==> config.mk <==
export PLATFORM = ihp-sg13g2
export DESIGN_NAME = rst_sequencer
export DESIGN_NICKNAME = d
export VERILOG_FILES = /design/src/rtl/rst_sequencer.sv
export SDC_FILE = /design/constraint.sdc
export NUM_CORES = 1
export LEC_CHECK = 0
export ABC_AREA = 1
export BUFFER_PORTS_ARGS = -buffer_cell sg13g2_buf_4
export CAP_MARGIN = 20
export CORE_AREA = 17 17 80 83
export DETAILED_ROUTE_END_ITERATION = 8
export DIE_AREA = 0 0 97 100
export SLEW_MARGIN = 20
export SYNTH_ARGS = -nofsm -noshare
export SYNTH_HDL_FRONTEND = slang
export SYNTH_SLANG_ARGS = --single-unit
==> constraint.sdc <==
create_clock -name clk -period 1.22 [get_ports clk]
set_clock_uncertainty 0.2 [all_clocks]
set_input_delay 0.244 -clock clk [delete_from_list [all_inputs] [get_ports clk]]
set_output_delay 0.244 -clock clk [all_outputs]
set_load 0.03 [all_outputs]
==> src/rtl/rst_sequencer.sv <==
// Central reset sequencer.
// The board reset asserts every downstream reset immediately. Its release is
// synchronised, then the downstream domains are let go one at a time, lowest
// index first, with a fixed gap between them. A level soft-reset request with
// a 4-phase handshake re-runs the staged release without a board reset.
module rst_sequencer #(
    parameter int NUM_STAGES  = 4,
    parameter int STAGE_DLY   = 8,
    parameter int SYNC_STAGES = 2,
    parameter int SOFT_HOLD   = 4
) (
    input  logic                  clk,
    input  logic                  reset,
    input  logic                  soft_rst_req_i,
    output logic                  soft_rst_ack_o,
    output logic [NUM_STAGES-1:0] rst_n_o,
    output logic                  rst_done_o
);

    // The counter times both the inter-stage gap and the soft-reset hold.
    localparam int CNT_SPAN = (STAGE_DLY > SOFT_HOLD) ?
                              ((STAGE_DLY > 2) ? STAGE_DLY : 2) :
                              ((SOFT_HOLD > 2) ? SOFT_HOLD : 2);
    localparam int CW = $clog2(CNT_SPAN);
    localparam int IW = $clog2((NUM_STAGES > 2) ? NUM_STAGES : 2);

    localparam logic [CW-1:0] STAGE_LAST = CW'(STAGE_DLY - 1);
    localparam logic [CW-1:0] SOFT_LAST  = CW'(SOFT_HOLD - 1);
    localparam logic [IW-1:0] IDX_LAST   = IW'(NUM_STAGES - 1);

    typedef enum logic [1:0] {
        ST_SYNC,
        ST_RELEASE,
        ST_DONE,
        ST_SOFT
    } state_t;

    state_t                 state;
    logic [CW-1:0]          cnt;
    logic [IW-1:0]          idx;
    logic [SYNC_STAGES-1:0] sync_q;
    logic                   sync_ok;
    logic                   sync_ok_next;

    // The chain only ever fills with ones, so sync_ok turns 1 on the edge
    // where the next-to-last flop is already 1; leave SYNC on that edge.
    assign sync_ok      = sync_q[SYNC_STAGES-1];
    assign sync_ok_next = sync_q[SYNC_STAGES-2] | sync_ok;

    // Release synchroniser: cleared asynchronously, fills with ones afterwards.
    always_ff @(posedge clk or negedge reset) begin
        if (!reset) begin
            sync_q <= '0;
        end else begin
            sync_q <= {sync_q[SYNC_STAGES-2:0], 1'b1};
        end
    end

    // Sequencing FSM; every output is a flop written only here.
    always_ff @(posedge clk or negedge reset) begin
        if (!reset) begin
            state          <= ST_SYNC;
            cnt            <= '0;
            idx            <= '0;
            rst_n_o        <= '0;
            rst_done_o     <= 1'b0;
            soft_rst_ack_o <= 1'b0;
        end else begin
            case (state)
                ST_SYNC: begin
                    if (sync_ok_next) begin
                        state <= ST_RELEASE;
                        cnt   <= '0;
                        idx   <= '0;
                    end
                end

                ST_RELEASE: begin
                    if (cnt == STAGE_LAST) begin
                        cnt <= '0;
                        idx <= idx + 1'b1;
                        for (int k = 0; k < NUM_STAGES; k++) begin
                            if (idx == IW'(k)) begin
                                rst_n_o[k] <= 1'b1;
                            end
                        end
                        if (idx == IDX_LAST) begin
                            state      <= ST_DONE;
                            rst_done_o <= 1'b1;
                        end
                    end else begin
                        cnt <= cnt + 1'b1;
                    end
                end

                ST_DONE: begin
                    if (soft_rst_req_i) begin
                        state          <= ST_SOFT;
                        rst_n_o        <= '0;
                        rst_done_o     <= 1'b0;
                        soft_rst_ack_o <= 1'b1;
                        cnt            <= '0;
                    end
                end

                ST_SOFT: begin
                    if (cnt == SOFT_LAST) begin
                        if (!soft_rst_req_i) begin
                            state          <= ST_RELEASE;
                            cnt            <= '0;
                            idx            <= '0;
                            soft_rst_ack_o <= 1'b0;
                        end
                    end else begin
                        cnt <= cnt + 1'b1;
                    end
                end

                default: begin
                    state <= ST_SYNC;
                    cnt   <= '0;
                    idx   <= '0;
                end
            endcase
        end
    end

endmodule

==> results.md, run 1 <==
Floorplanning:
- The die is 100 µm tall.
- Once the floorplan was initialized, standard cells occupied 34.52% of the core.
- The standard-cell row count is 16.
- The standard cell core area is 3774 µm².
- The tap cell count is 0.
- The die covers 9700 µm².
- The number of top-level pins is 9.
- The die boundary width is 97 µm.

Pwr:
- The combinational power share is 32.7%.
- The worst-case IR drop observed on VDD is 8.485 mV.
- The power spent charging and discharging nets is 0.4864 mW.
- Of the total power, registers draw 58.6%.
- For this design the ratio of total power to cell area is 1082 nW/µm².
- The clock network burns 8.7% of the power.
- The leakage power is 149.7 nW.
- The net switching share of the total power is 31.06%.
- The internal portion of the total power is 1.080 mW.

Timing:
- The number of max-fanout violations in the final report was 0.
- The maximum clock frequency is 954.9 MHz.
- The count of final setup violators is 0.
- Setup repair after global routing left no endpoint under its margin.
- The final critical path time including I/O delays and setup is 1047 ps.
- In this run the tightest slew margin relative to its limit is 93.47%.
- The number of slew-limit violations in the final report is 0.
- For the pin with the worst max-slew slack, the measured transition is 163.7 ps.
- In the finished design, the share of the clock period the worst path needs comes to 85.84%.
- The hold violation count in the final report is 0.
- Summed over all failing endpoints, the final setup total negative slack is 0 ps.
- The minimum hold slack is 20.62 ps.

Setup path:
- The category of the worst setup path capture point is a flop.
- The critical path launch point type is a flop.
- The number of buffer and inverter stages on the critical path is 1.
- The critical path runs through a total of 6 cells.
- Traced cell by cell, the critical path runs through nand3_1 > inv_2 > nand2_2 > nand2_2 > nand2_1 > o21ai_1.
- The largest driver fanout on the critical path is 7.
- The most frequent cell on the critical path is nand2_2.
- Data on the critical path is required at its endpoint by 1070 ps.
- The slowest stage cell on the critical path is dfrbpq_1.
- The category of the most critical setup path is flop to flop.
- Grouping stages by cell kind, the critical path spends the most delay in simple AND/OR/NAND/NOR gates.
- At the worst endpoint, the arrival time is 900 ps.
- For this run, the slowest stage of the critical path takes 260 ps.
- The startpoint of the worst register-to-register path is cnt[0].
- For the worst flop-to-flop path, the logic depth is 6.
- The critical path starts at cnt[0].

Yosys:
- The synthesized netlist occupies a cell area of 1303 µm².
- After synthesis, the netlist uses 17 different library cells.
- Averaged over all synthesized cells, the footprint is 14.47 µm².
- After synthesis, flip-flops and latches occupy 52.65% of the total area.
- The gate count after technology mapping is 90.
- Synthesis produced a netlist with a net count of 93.
- The number of synthesized register bits is 14.
- The synthesis warning total is 1.

Clock network:
- The number of buffers created by CTS is 3.
- The number of H-tree levels is 1.
- The root buffer cell chosen for the clock tree is buf_2.
- The TritonCTS sink count is 14.
- After clock tree synthesis, the clock-pin slew on the worst setup and hold paths is 70 ps.
- In this run the deepest clock path goes through 2 buffers.
- Clock latency on the worst-skew pair, taken at its later pin, is 170 ps.
- The number of gates resized after cts is 0.
- The buffers inserted during post-CTS setup optimization is 0.
- The TritonCTS clock tree is done.
- The count of hold-fix buffers inserted at cts is 0.

Run status:
- The flow ran to the end, and the final reports show no timing, DRC or antenna violations.

Cells and area:
- Counting the fill cells in the layout gives 252.
- Cells with a size suffix above 1 make up 25.74% of the layout.
- At the end of the flow the core is filled with cells to 38.37%.
- At the end of the flow, the number of nets in the layout was 106.
- The sequential cells in the finished layout cover a total of 685.8 µm².
- The repair_antennas step left the layout with diodes totalling 0.
- The post-route non-filler standard cell count is 101.
- The area added between synthesis and finish is 11.14%.
- The footprint of the multi-input gates is 509.8 µm².

Placed design:
- The final RePlAce weighted congestion is 0.4742.
- Once placement completed, the tool counted placed cells totaling 98.
- The count of port buffers added during placement is 8.
- The HPWL after detailed placement is 1528 µm.

GRT:
- The number of antenna violations at the first check in global routing is 0.
- In the global route stage, overall resource usage came out at 3.165%.
- The global-route wire length before repair is 3247 µm.
- The largest net degree at the start of global routing is 9.
- The total global routing overflow is 0.
- The number of global-route vias before repair came to 584.

Route:
- Wires add up to 1885 µm.
- The average via count per standard cell is 5.604.
- The routed layout has 566 vias.
- Once detail routing completed, the nets flagged for antenna violations numbered 0.
- The first routing iteration left 48 violations.
- The post-detailed-route DRC marker count is 0.
- After detailed routing, the average wire length per cell comes to 18.66 µm.
- The first detailed-routing pass ran for 4 iterations.

Run:
- Max-cap violations in this run came to 0.

Min path:
- Counting instances, the worst hold path has a depth of 0.
- In this run the most critical hold path is launched from sync_q[0].
- The worst hold path belongs to the class flop to flop.
-- metal layers --
layer	global-route usage (%)	up-vias	routed length (µm)	share of wire [%]
Metal1	-	311	-	-
Metal2	8.098	244	963	51
Metal3	5.013	11	865	46
Metal4	0	0	55	2.9
Metal5	0	-	0	0
-- cell usage after synthesis, drive strengths merged --
library cell	n	area (µm²)
nand2	26	206.8
and2	1	9.072
nor2	15	119.8
inv	14	92.53
a21oi	8	78.02
buf	1	7.258
nand3	5	45.36
a22oi	1	10.85
o21ai	3	27.22
a21o	1	12.70
dfrbpq	14	685.8
tiehi	1	7.258
-- cells in the final DEF (no fill, tap or decap), drive strengths merged --
cell type and instances:
o21ai 3, buf 12, nor2 15, and2 1
a22oi 1, a21o 1, inv 14, tiehi 1
a21oi 8, dfrbpq 14, nand2 26, nand3 5
-- path summary, 6_finish.rpt --
check | to | slack [ps]
setup / recovery | cnt[0] | 170
hold / removal | sync_q[1] | 20
setup reg to reg | cnt[0] | 170
hold reg to reg | sync_q[1] | 20
max in group asynchronous | cnt[1] | 550
min in group asynchronous | rst_n_o[1] | 70
-- sequential cells by signal (all words and copies together) (netlist names) --
signal,count
idx,2
cnt,3
state,2
soft_rst_ack_o,1
rst_n_o,4
sync_q,2
-- area by class of cell --
class                           instances  share of cell area (%)
Sequential cell                        14                   47.37
Multi-Input combinational cell         60                   35.21
Timing Repair Buffer                    9                   8.647
Inverter                               14                   6.391
Clock buffer                            3                   1.880
Tie cell                                1                  0.5013
-- stage by stage --
step / total power [mW] / cell area (µm²) / setup slack, ps
after global placement: 1.442 / 1421 / 163.7
after CTS: 1.580 / 1448 / 162.9
after floorplan: 1.273 / 1303 / 283.7
after detailed placement: 1.450 / 1421 / 190.6
final: 1.566 / 1448 / 172.8
after global routing: 1.668 / 1448 / 59.15
-- logic make-up (layout without fill, tap and decap cells) --
logic type	Yosys count	count (layout)	synth area share, %
AO/OA/AOI/OAI	13	13	9.886
buffers and inverters	15	26	7.660
flip-flops	14	14	52.65
other	1	1	0.5571
AND/OR/NAND/NOR	47	47	29.25
-- power by group through the flow --
stage	logic (mW)	clock network, mW	registers (mW)
floorplan	0.302	0	0.971
global placement	0.513	0	0.929
detailed placement	0.515	0	0.935
global route	0.581	0.150	0.937
CTS	0.519	0.140	0.921
finish	0.513	0.136	0.918
No activity file was read; power rests on OpenSTA's default activity.
==> run 2, diff against run 1 <==
ABC_AREA = unset   (was 1)
MAX_ROUTING_LAYER = Metal4   (was unset)
==> results.md, run 2 <==
Run status:
- The flow ran to the end, and the final reports show no timing, DRC or antenna violations.

Clock network:
- At the later pin of the worst-skew pair, clock insertion delay measures 170 ps.
- The TritonCTS sink count is 14.
- In this run the number of H-tree levels came out at 1.
- In this run, post-CTS repair resized a total of 0 instances.
- The clock transition at the register clock pins on the worst setup and hold paths after CTS is 70 ps.
- Buffers inserted to repair hold after CTS numbered 0.
- Counting along the longest clock path gives a buffer depth of 2.
- The buffers inserted during post-CTS setup optimization is 0.
- In this run the clock root is driven by a buf_2.
- The TritonCTS clock tree is done.
- The number of clock buffers added by TritonCTS is 3.

Setup path:
- STA classifies the critical path startpoint as a flop.
- The largest driver fanout on the critical path is 6.
- At the worst endpoint, the arrival time is 940 ps.
- The kind of cell with the highest combined delay along the critical path is simple AND/OR/NAND/NOR gates.
- The slowest stage cell on the critical path is dfrbpq_1.
- The delay of the slowest cell on the worst path is 310 ps.
- The category of the most critical setup path is flop to flop.
- STA classifies the critical path endpoint as a flop.
- Data on the critical path is required at its endpoint by 1090 ps.
- The number of buffer and inverter stages on the critical path is 0.
- The signal on the critical path passes through nor2b_2 > nand3_1 > and2_1.

Cells and area:
- More flip-flops sit in one register than any other, and that register is rst_n_o.
- The number of antenna cells inserted is 0.
- From synthesis to final layout, the design area changed by 6.757%.
- The library cells used most frequently in the layout, excluding fill and tap cells, are 14 x dfrbpq_1, 13 x o21ai_1, 8 x buf_4.
- The summed area of non-filler cells in the final layout is 1433 µm².
- The post-route non-filler standard cell count is 90.
- The flip-flop count of the largest register after layout is 4.
- In the final layout, the share of cells above drive strength 1 is 15.56%.
- For this run, the post-layout net count is 95.
- Once layout is complete, the utilization of the core stands at 37.98%.
- In the final layout, the registers with the most flip-flops are rst_n_o: 4 flops, cnt: 3 flops.
- The leading cell type in the layout, fill and taps excluded is dfrbpq_1.

Floorplanning:
- The die boundary width is 97 µm.
- The standard cell core area is 3774 µm².
- The standard-cell row count is 16.
- The number of top-level pins is 9.
- The tap cell count is 0.
- The starting density of the core is 35.58%.
- The total die area is 9700 µm².
- The floorplan step set the die height to 100 µm.

Placed design:
- The number of placed instances with taps included is 87.
- The count of port buffers added during placement is 8.
- The pre-CTS worst setup slack is 152.6 ps.
- Once detailed placement completed, the half-perimeter wirelength came to 1547 µm.
- The final RePlAce weighted congestion is 0.5544.
- Once placement finished, the instance area stood at 1406 µm².

Timing:
- The hold violation count in the final report is 0.
- At the pin with the least slew margin, the transition time is 265.7 ps.
- In this run the tightest slew margin relative to its limit is 89.40%.
- The count of final setup violators is 0.
- Setup repair after global routing left no endpoint under its margin.
- The number of slew-limit violations in the final report is 0.
- The total negative slack for setup checks is 0 ps.
- The share of the clock period used by the worst path after layout is 87.62%.
- The final critical path time including I/O delays and setup is 1069 ps.
- The number of max-fanout violations in the final report is 0.
- The tightest hold path in the finished design has a slack of 34.66 ps.
- The worst path meets setup with 151.1 ps of slack.
- Derived from the worst setup path, the maximum achievable clock frequency is 935.5 MHz.

Route:
- The post-detailed-route count of antenna-violating nets is 0.
- For this block, the initial DRC count from the detailed router was 76.
- The count of vias placed by the detailed router is 561.
- The routed wire length is 1968 µm.
- Dividing the detail-routed via count by the number of cells gives 6.233.
- The post-detailed-route DRC marker count is 0.
- The first-pass iteration count of the detailed router is 4.
- After detailed routing, the average wire length per cell comes to 21.87 µm.

Yosys:
- The number of synthesized register bits is 14.
- For this run, the number of Yosys warnings is 1.
- Summing the sequential cell areas from Yosys gives 51.08% of the chip area.
- In the post-synthesis netlist, the cell with the most instances is dfrbpq_1.
- The number of nets handed over by synthesis was 82.
- The share of the synthesized area in the top cell type is 51.08%.
- After synthesis, the netlist uses 23 different library cells.
- The mapped netlist covers 1343 µm².
- The gate count after technology mapping is 79.
- A synthesized cell averages 17.00 µm².
- In the post-synthesis netlist, the biggest area contributors are dfrbpq_1 51%, o21ai_1 8.8%, nor2b_1 4.1%.
- The cell type with the largest total area after synthesis is dfrbpq_1.
- Ranked by instance count, the synthesized netlist is headed by 14 x dfrbpq_1, 13 x o21ai_1, 6 x inv_1, 6 x nor2b_1, 5 x a21oi_1.
- Among all flip-flop cells after synthesis, the most frequent one is dfrbpq_1.

Pwr:
- For this design the ratio of total power to cell area is 1109 nW/µm².
- The sum of internal, switching and leakage power is 1.590 mW.
- In this run the static leakage power is 153.0 nW.
- VDD sags by at most 4.915 mV.

GRT:
- Entering global routing, the biggest net connects 9 pins.
- The number of antenna violations at the first check in global routing is 0.
- The global-route wire length before repair is 3470 µm.
- The total global routing overflow is 0.
- The number of global-route vias before repair is 595.
- The total routing resource utilization after global routing is 4.728%.

Min path:
- The path class of the lowest-slack min-delay path is flop to flop.

Run:
- The reported max-cap violation count is 0.
[run 2: changes by cell type after synthesis, moves of 3 or more]
cell / previous run / this run
nor3_1: 0 / 4
inv_2: 3 / 0
nor2_1: 12 / 2
nand3b_1: 0 / 4
nor2b_1: 0 / 6
inv_1: 9 / 6
nand2_2: 5 / 0
nand2_1: 21 / 4
nor2_2: 3 / 0
o21ai_1: 3 / 13
and2_1: 1 / 4
[run 2: cell families after synthesis]
logic type             after synthesis  share of synthesized area, %
AOI/OAI and AO/OA                   18                         12.16
buffers and inverters               10                         9.459
DFF                                 14                         51.08
muxes                                1                         1.351
other                                1                        0.5405
and+or+nand+nor                     35                         25.41
[run 2: layer usage]
metal	routed length (µm)	track usage (%)	up-vias
Metal2	1021	8.524	246
Metal5	0	-	-
Metal1	-	-	304
Metal4	48	0.05328	0
Metal3	898	5.355	11
[run 2: cell type report]
| cell class | instances | area (µm²) |
|---|---|---|
| multi-input cells | 54 | 522.5 |
| tie cells | 1 | 7.258 |
| repair buffers | 11 | 139.7 |
| fillers | 240 | 2341 |
| clock buffers | 3 | 27.22 |
| flip-flops and latches | 14 | 685.8 |
| inverters | 7 | 50.80 |
[run 2: worst paths after layout]
kind,slack (ps),from,to,cells after the start
setup / recovery,150,state[0],state[0],3
hold / removal,30,sync_q[0],sync_q[1],0
hold reg to reg,30,sync_q[0],sync_q[1],0
setup reg to reg,150,state[0],state[0],3
max in group asynchronous,550,reset,rst_n_o[0],2
min in group asynchronous,80,reset,cnt[1],1
[run 2: where the power goes]
part,switching [mW],internal [mW]
clock,0.0876,0.0496
sequential,0.114,0.839
combinational,0.251,0.249
[run 2: worst reg2reg max path: stages (launching register included)]
cell and delay (ps):
dfrbpq_1 310, nor2b_2 190, nand3_1 160, and2_1 110
==> run 3, diff against run 2 <==
BUFFER_PORTS_ARGS = unset   (was -buffer_cell sg13g2_buf_4)
CELL_PAD_IN_SITES_DETAIL_PLACEMENT = 0   (was unset)
CELL_PAD_IN_SITES_GLOBAL_PLACEMENT = 1   (was unset)
DONT_BUFFER_PORTS = 1   (was unset)
PLACE_DENSITY_LB_ADDON = 0.1   (was unset)
==> results.md, run 3 (same netlist as run 2, synthesis figures left out) <==
Route:
- The length of routed Metal4 wiring is 22 µm.
- For this block, wires on Metal2 add up to 1184 µm.
- The Metal3 routed wirelength is 969 µm.
- The number of violations reported at the end of detailed-routing iteration 0 is 37.
- The average via count per standard cell is 6.424.
- The count of nets left with antenna violations once routing finished came out at 0.
- The routed wire length is 2176 µm.
- The first-pass iteration count of the detailed router is 4.
- The routed length per placed instance is 25.60 µm.
- The count of vias placed by the detailed router is 546.
- For this run, design rule violations remaining after detail routing come to 0.
- In this run the top signal layer used is Metal4.

Timing:
- The minimum hold slack is 12.46 ps.
- Adding up every negative setup slack in the final design gives 0 ps.
- Headroom to the max-slew limit came out at 88.55%.
- The hold violation count in the final report is 0.
- Based on the critical path, the design can be clocked at up to 906.0 MHz.
- Setup violations remaining at the end of the flow were counted as 0.
- The number of slew-limit violations in the final report is 0.
- The worst path needs 1104 ps of the cycle, external delays included.
- The number of max-fanout violations in the final report came to 0.
- At the pin with the least slew margin, the transition time is 287.0 ps.
- The share of the clock period used by the worst path after layout is 90.47%.
- Setup repair after global routing left no endpoint under its margin.

Floorplanning:
- Tap insertion was completed with 0 tapcells.
- The die boundary width is 97 µm.
- The die is 100 µm tall.
- The number of top-level pins is 9.
- The starting density of the core is 35.58%.
- The standard-cell row count is 16.
- The core region is 3774 µm².
- The total die area is 9700 µm².

Cells and area:
- The final layout contains 90 nets.
- Compared with the post-synthesis result, the final layout area differs by 0.4055%.
- Leaving out fill and tap cells, the most frequent cells in the layout are 14 x dfrbpq_1, 13 x o21ai_1, 6 x nor2b_1, 6 x inv_1, 5 x a21oi_1.
- The repair_antennas step left the layout with diodes totalling 0.
- The register with the most flip-flops in the final layout is rst_n_o.
- The flip-flop count of the largest register after layout is 4.
- The leading cell type in the layout, fill and taps excluded is dfrbpq_1.
- In the final layout, the share of cells above drive strength 1 is 7.059%.
- In the final layout, the registers with the most flip-flops are rst_n_o: 4 flops, cnt: 3 flops.

Setup path:
- At the worst endpoint, the arrival time is 980 ps.
- The worst setup path is launched from a flop.
- The slowest stage cell on the critical path is dfrbpq_1.
- The required time at the endpoint of the critical path is 1090 ps.
- The number of buffers and inverters on the critical path is 0.
- Traced cell by cell, the critical path runs through nor2b_2 > nand3_1 > and2_1.
- The largest delay contributor family on the critical path is simple AND/OR/NAND/NOR gates.
- The worst setup path is captured at a flop.
- The worst setup path is of the flop to flop kind.
- Along the worst path, the maximum fanout reaches 6.
- The delay of the slowest cell on the worst path is 310 ps.

Pwr:
- The design draws 1.493 mW.
- The leakage power is 152.9 nW.
- The maximum vdd drop is 6.493 mV.
- In this run the power density over the cells is 1108 nW/µm².

Clock network:
- The clock passes through at most 2 buffers.
- TritonCTS created 3 clock buffers.
- The clock latency at the later pin of the worst-skew pair is 180 ps.
- TritonCTS built the clock tree.
- The TritonCTS sink count is 14.
- Clock-pin slew was measured on the worst setup and hold paths at 80 ps.
- In this run the number of H-tree levels came out at 1.
- The root buffer cell chosen for the clock tree is buf_2.
- In this run the post-CTS setup repair buffer count came out at 0.

Min path:
- The path class of the lowest-slack min-delay path is input port to flop.

GRT:
- The largest net degree at the start of global routing is 15.
- The total global routing overflow is 0.
- The number of global-route vias before repair is 541.
- Global routing consumed, over all layers together, 5.073% of the routing resources.
- The number of antenna violations at the first check in global routing was 0.
- The first global-routing pass estimated 3578 µm of wire.

Run status:
- The run finished with clean final reports.

Placed design:
- Detailed placement finished with a half-perimeter wire length of 1544 µm.
- Buffers placed on the I/O ports in this run total 0.
- At the end of routability-driven placement, the weighted congestion stood at 0.5333.

Run:
- The reported max-cap violation count is 0.
-- run 3: final cells by class --
type                       count  area, µm²
fill                         263       2426
sequential                    14      685.8
multi-input combinational     54      522.5
timing repair buffer           6      54.43
inverter                       7      50.80
clock buffer                   3      27.22
tie                            1      7.258
-- run 3: report_power, final --
| part | internal, mW | switching, mW |
|---|---|---|
| clock | 0.0496 | 0.0891 |
| combinational | 0.172 | 0.168 |
| sequential | 0.840 | 0.175 |
-- run 3: layer usage --
metal   GRT usage [%]  vias up
Metal1              -      295
Metal2          9.750      247
Metal3          5.317        4
Metal4        0.05328        0
Metal5              -        -
-- run 3: worst reg2reg max path, delay by kind of cell (launching register included) --
| family | cells | stage delay, ps |
|---|---|---|
| flops | 1 | 310 |
| simple gates | 3 | 490 |
-- run 3: worst paths after layout --
path                           startpoint  slack, ps  cells past startpoint        endpoint
setup reg to reg                 state[0]        120                      3        state[0]
max in group asynchronous           reset        180                      2      rst_n_o[3]
hold reg to reg                 sync_q[0]         30                      0       sync_q[1]
setup / recovery                 state[0]        120                      3        state[0]
min in group asynchronous           reset        560                      2          cnt[1]
hold / removal             soft_rst_req_i         10                      2  soft_rst_ack_o
-- run 3: per-stage QoR --
| stage | instances | util, % | setup WS [ps] | area, µm² |
|---|---|---|---|---|
| finish | 85 | 35.72 | 116.2 | 1348 |
| global route | 85 | 35.72 | 13.79 | 1348 |
| CTS | 83 | 35.34 | 86.03 | 1334 |
| detailed placement | 79 | 34.18 | 113.7 | 1290 |
| global placement | 79 | 34.18 | 106.3 | 1290 |
| floorplan | 79 | - | 274.8 | 1343 |
-- run 3: timing repair --
| action | 4_1_cts | 5_1_grt |
|---|---|---|
| gates resized for setup | 0 | 0 |
| hold endpoints to repair | 14 | 0 |
| hold buffers | 1 | 0 |
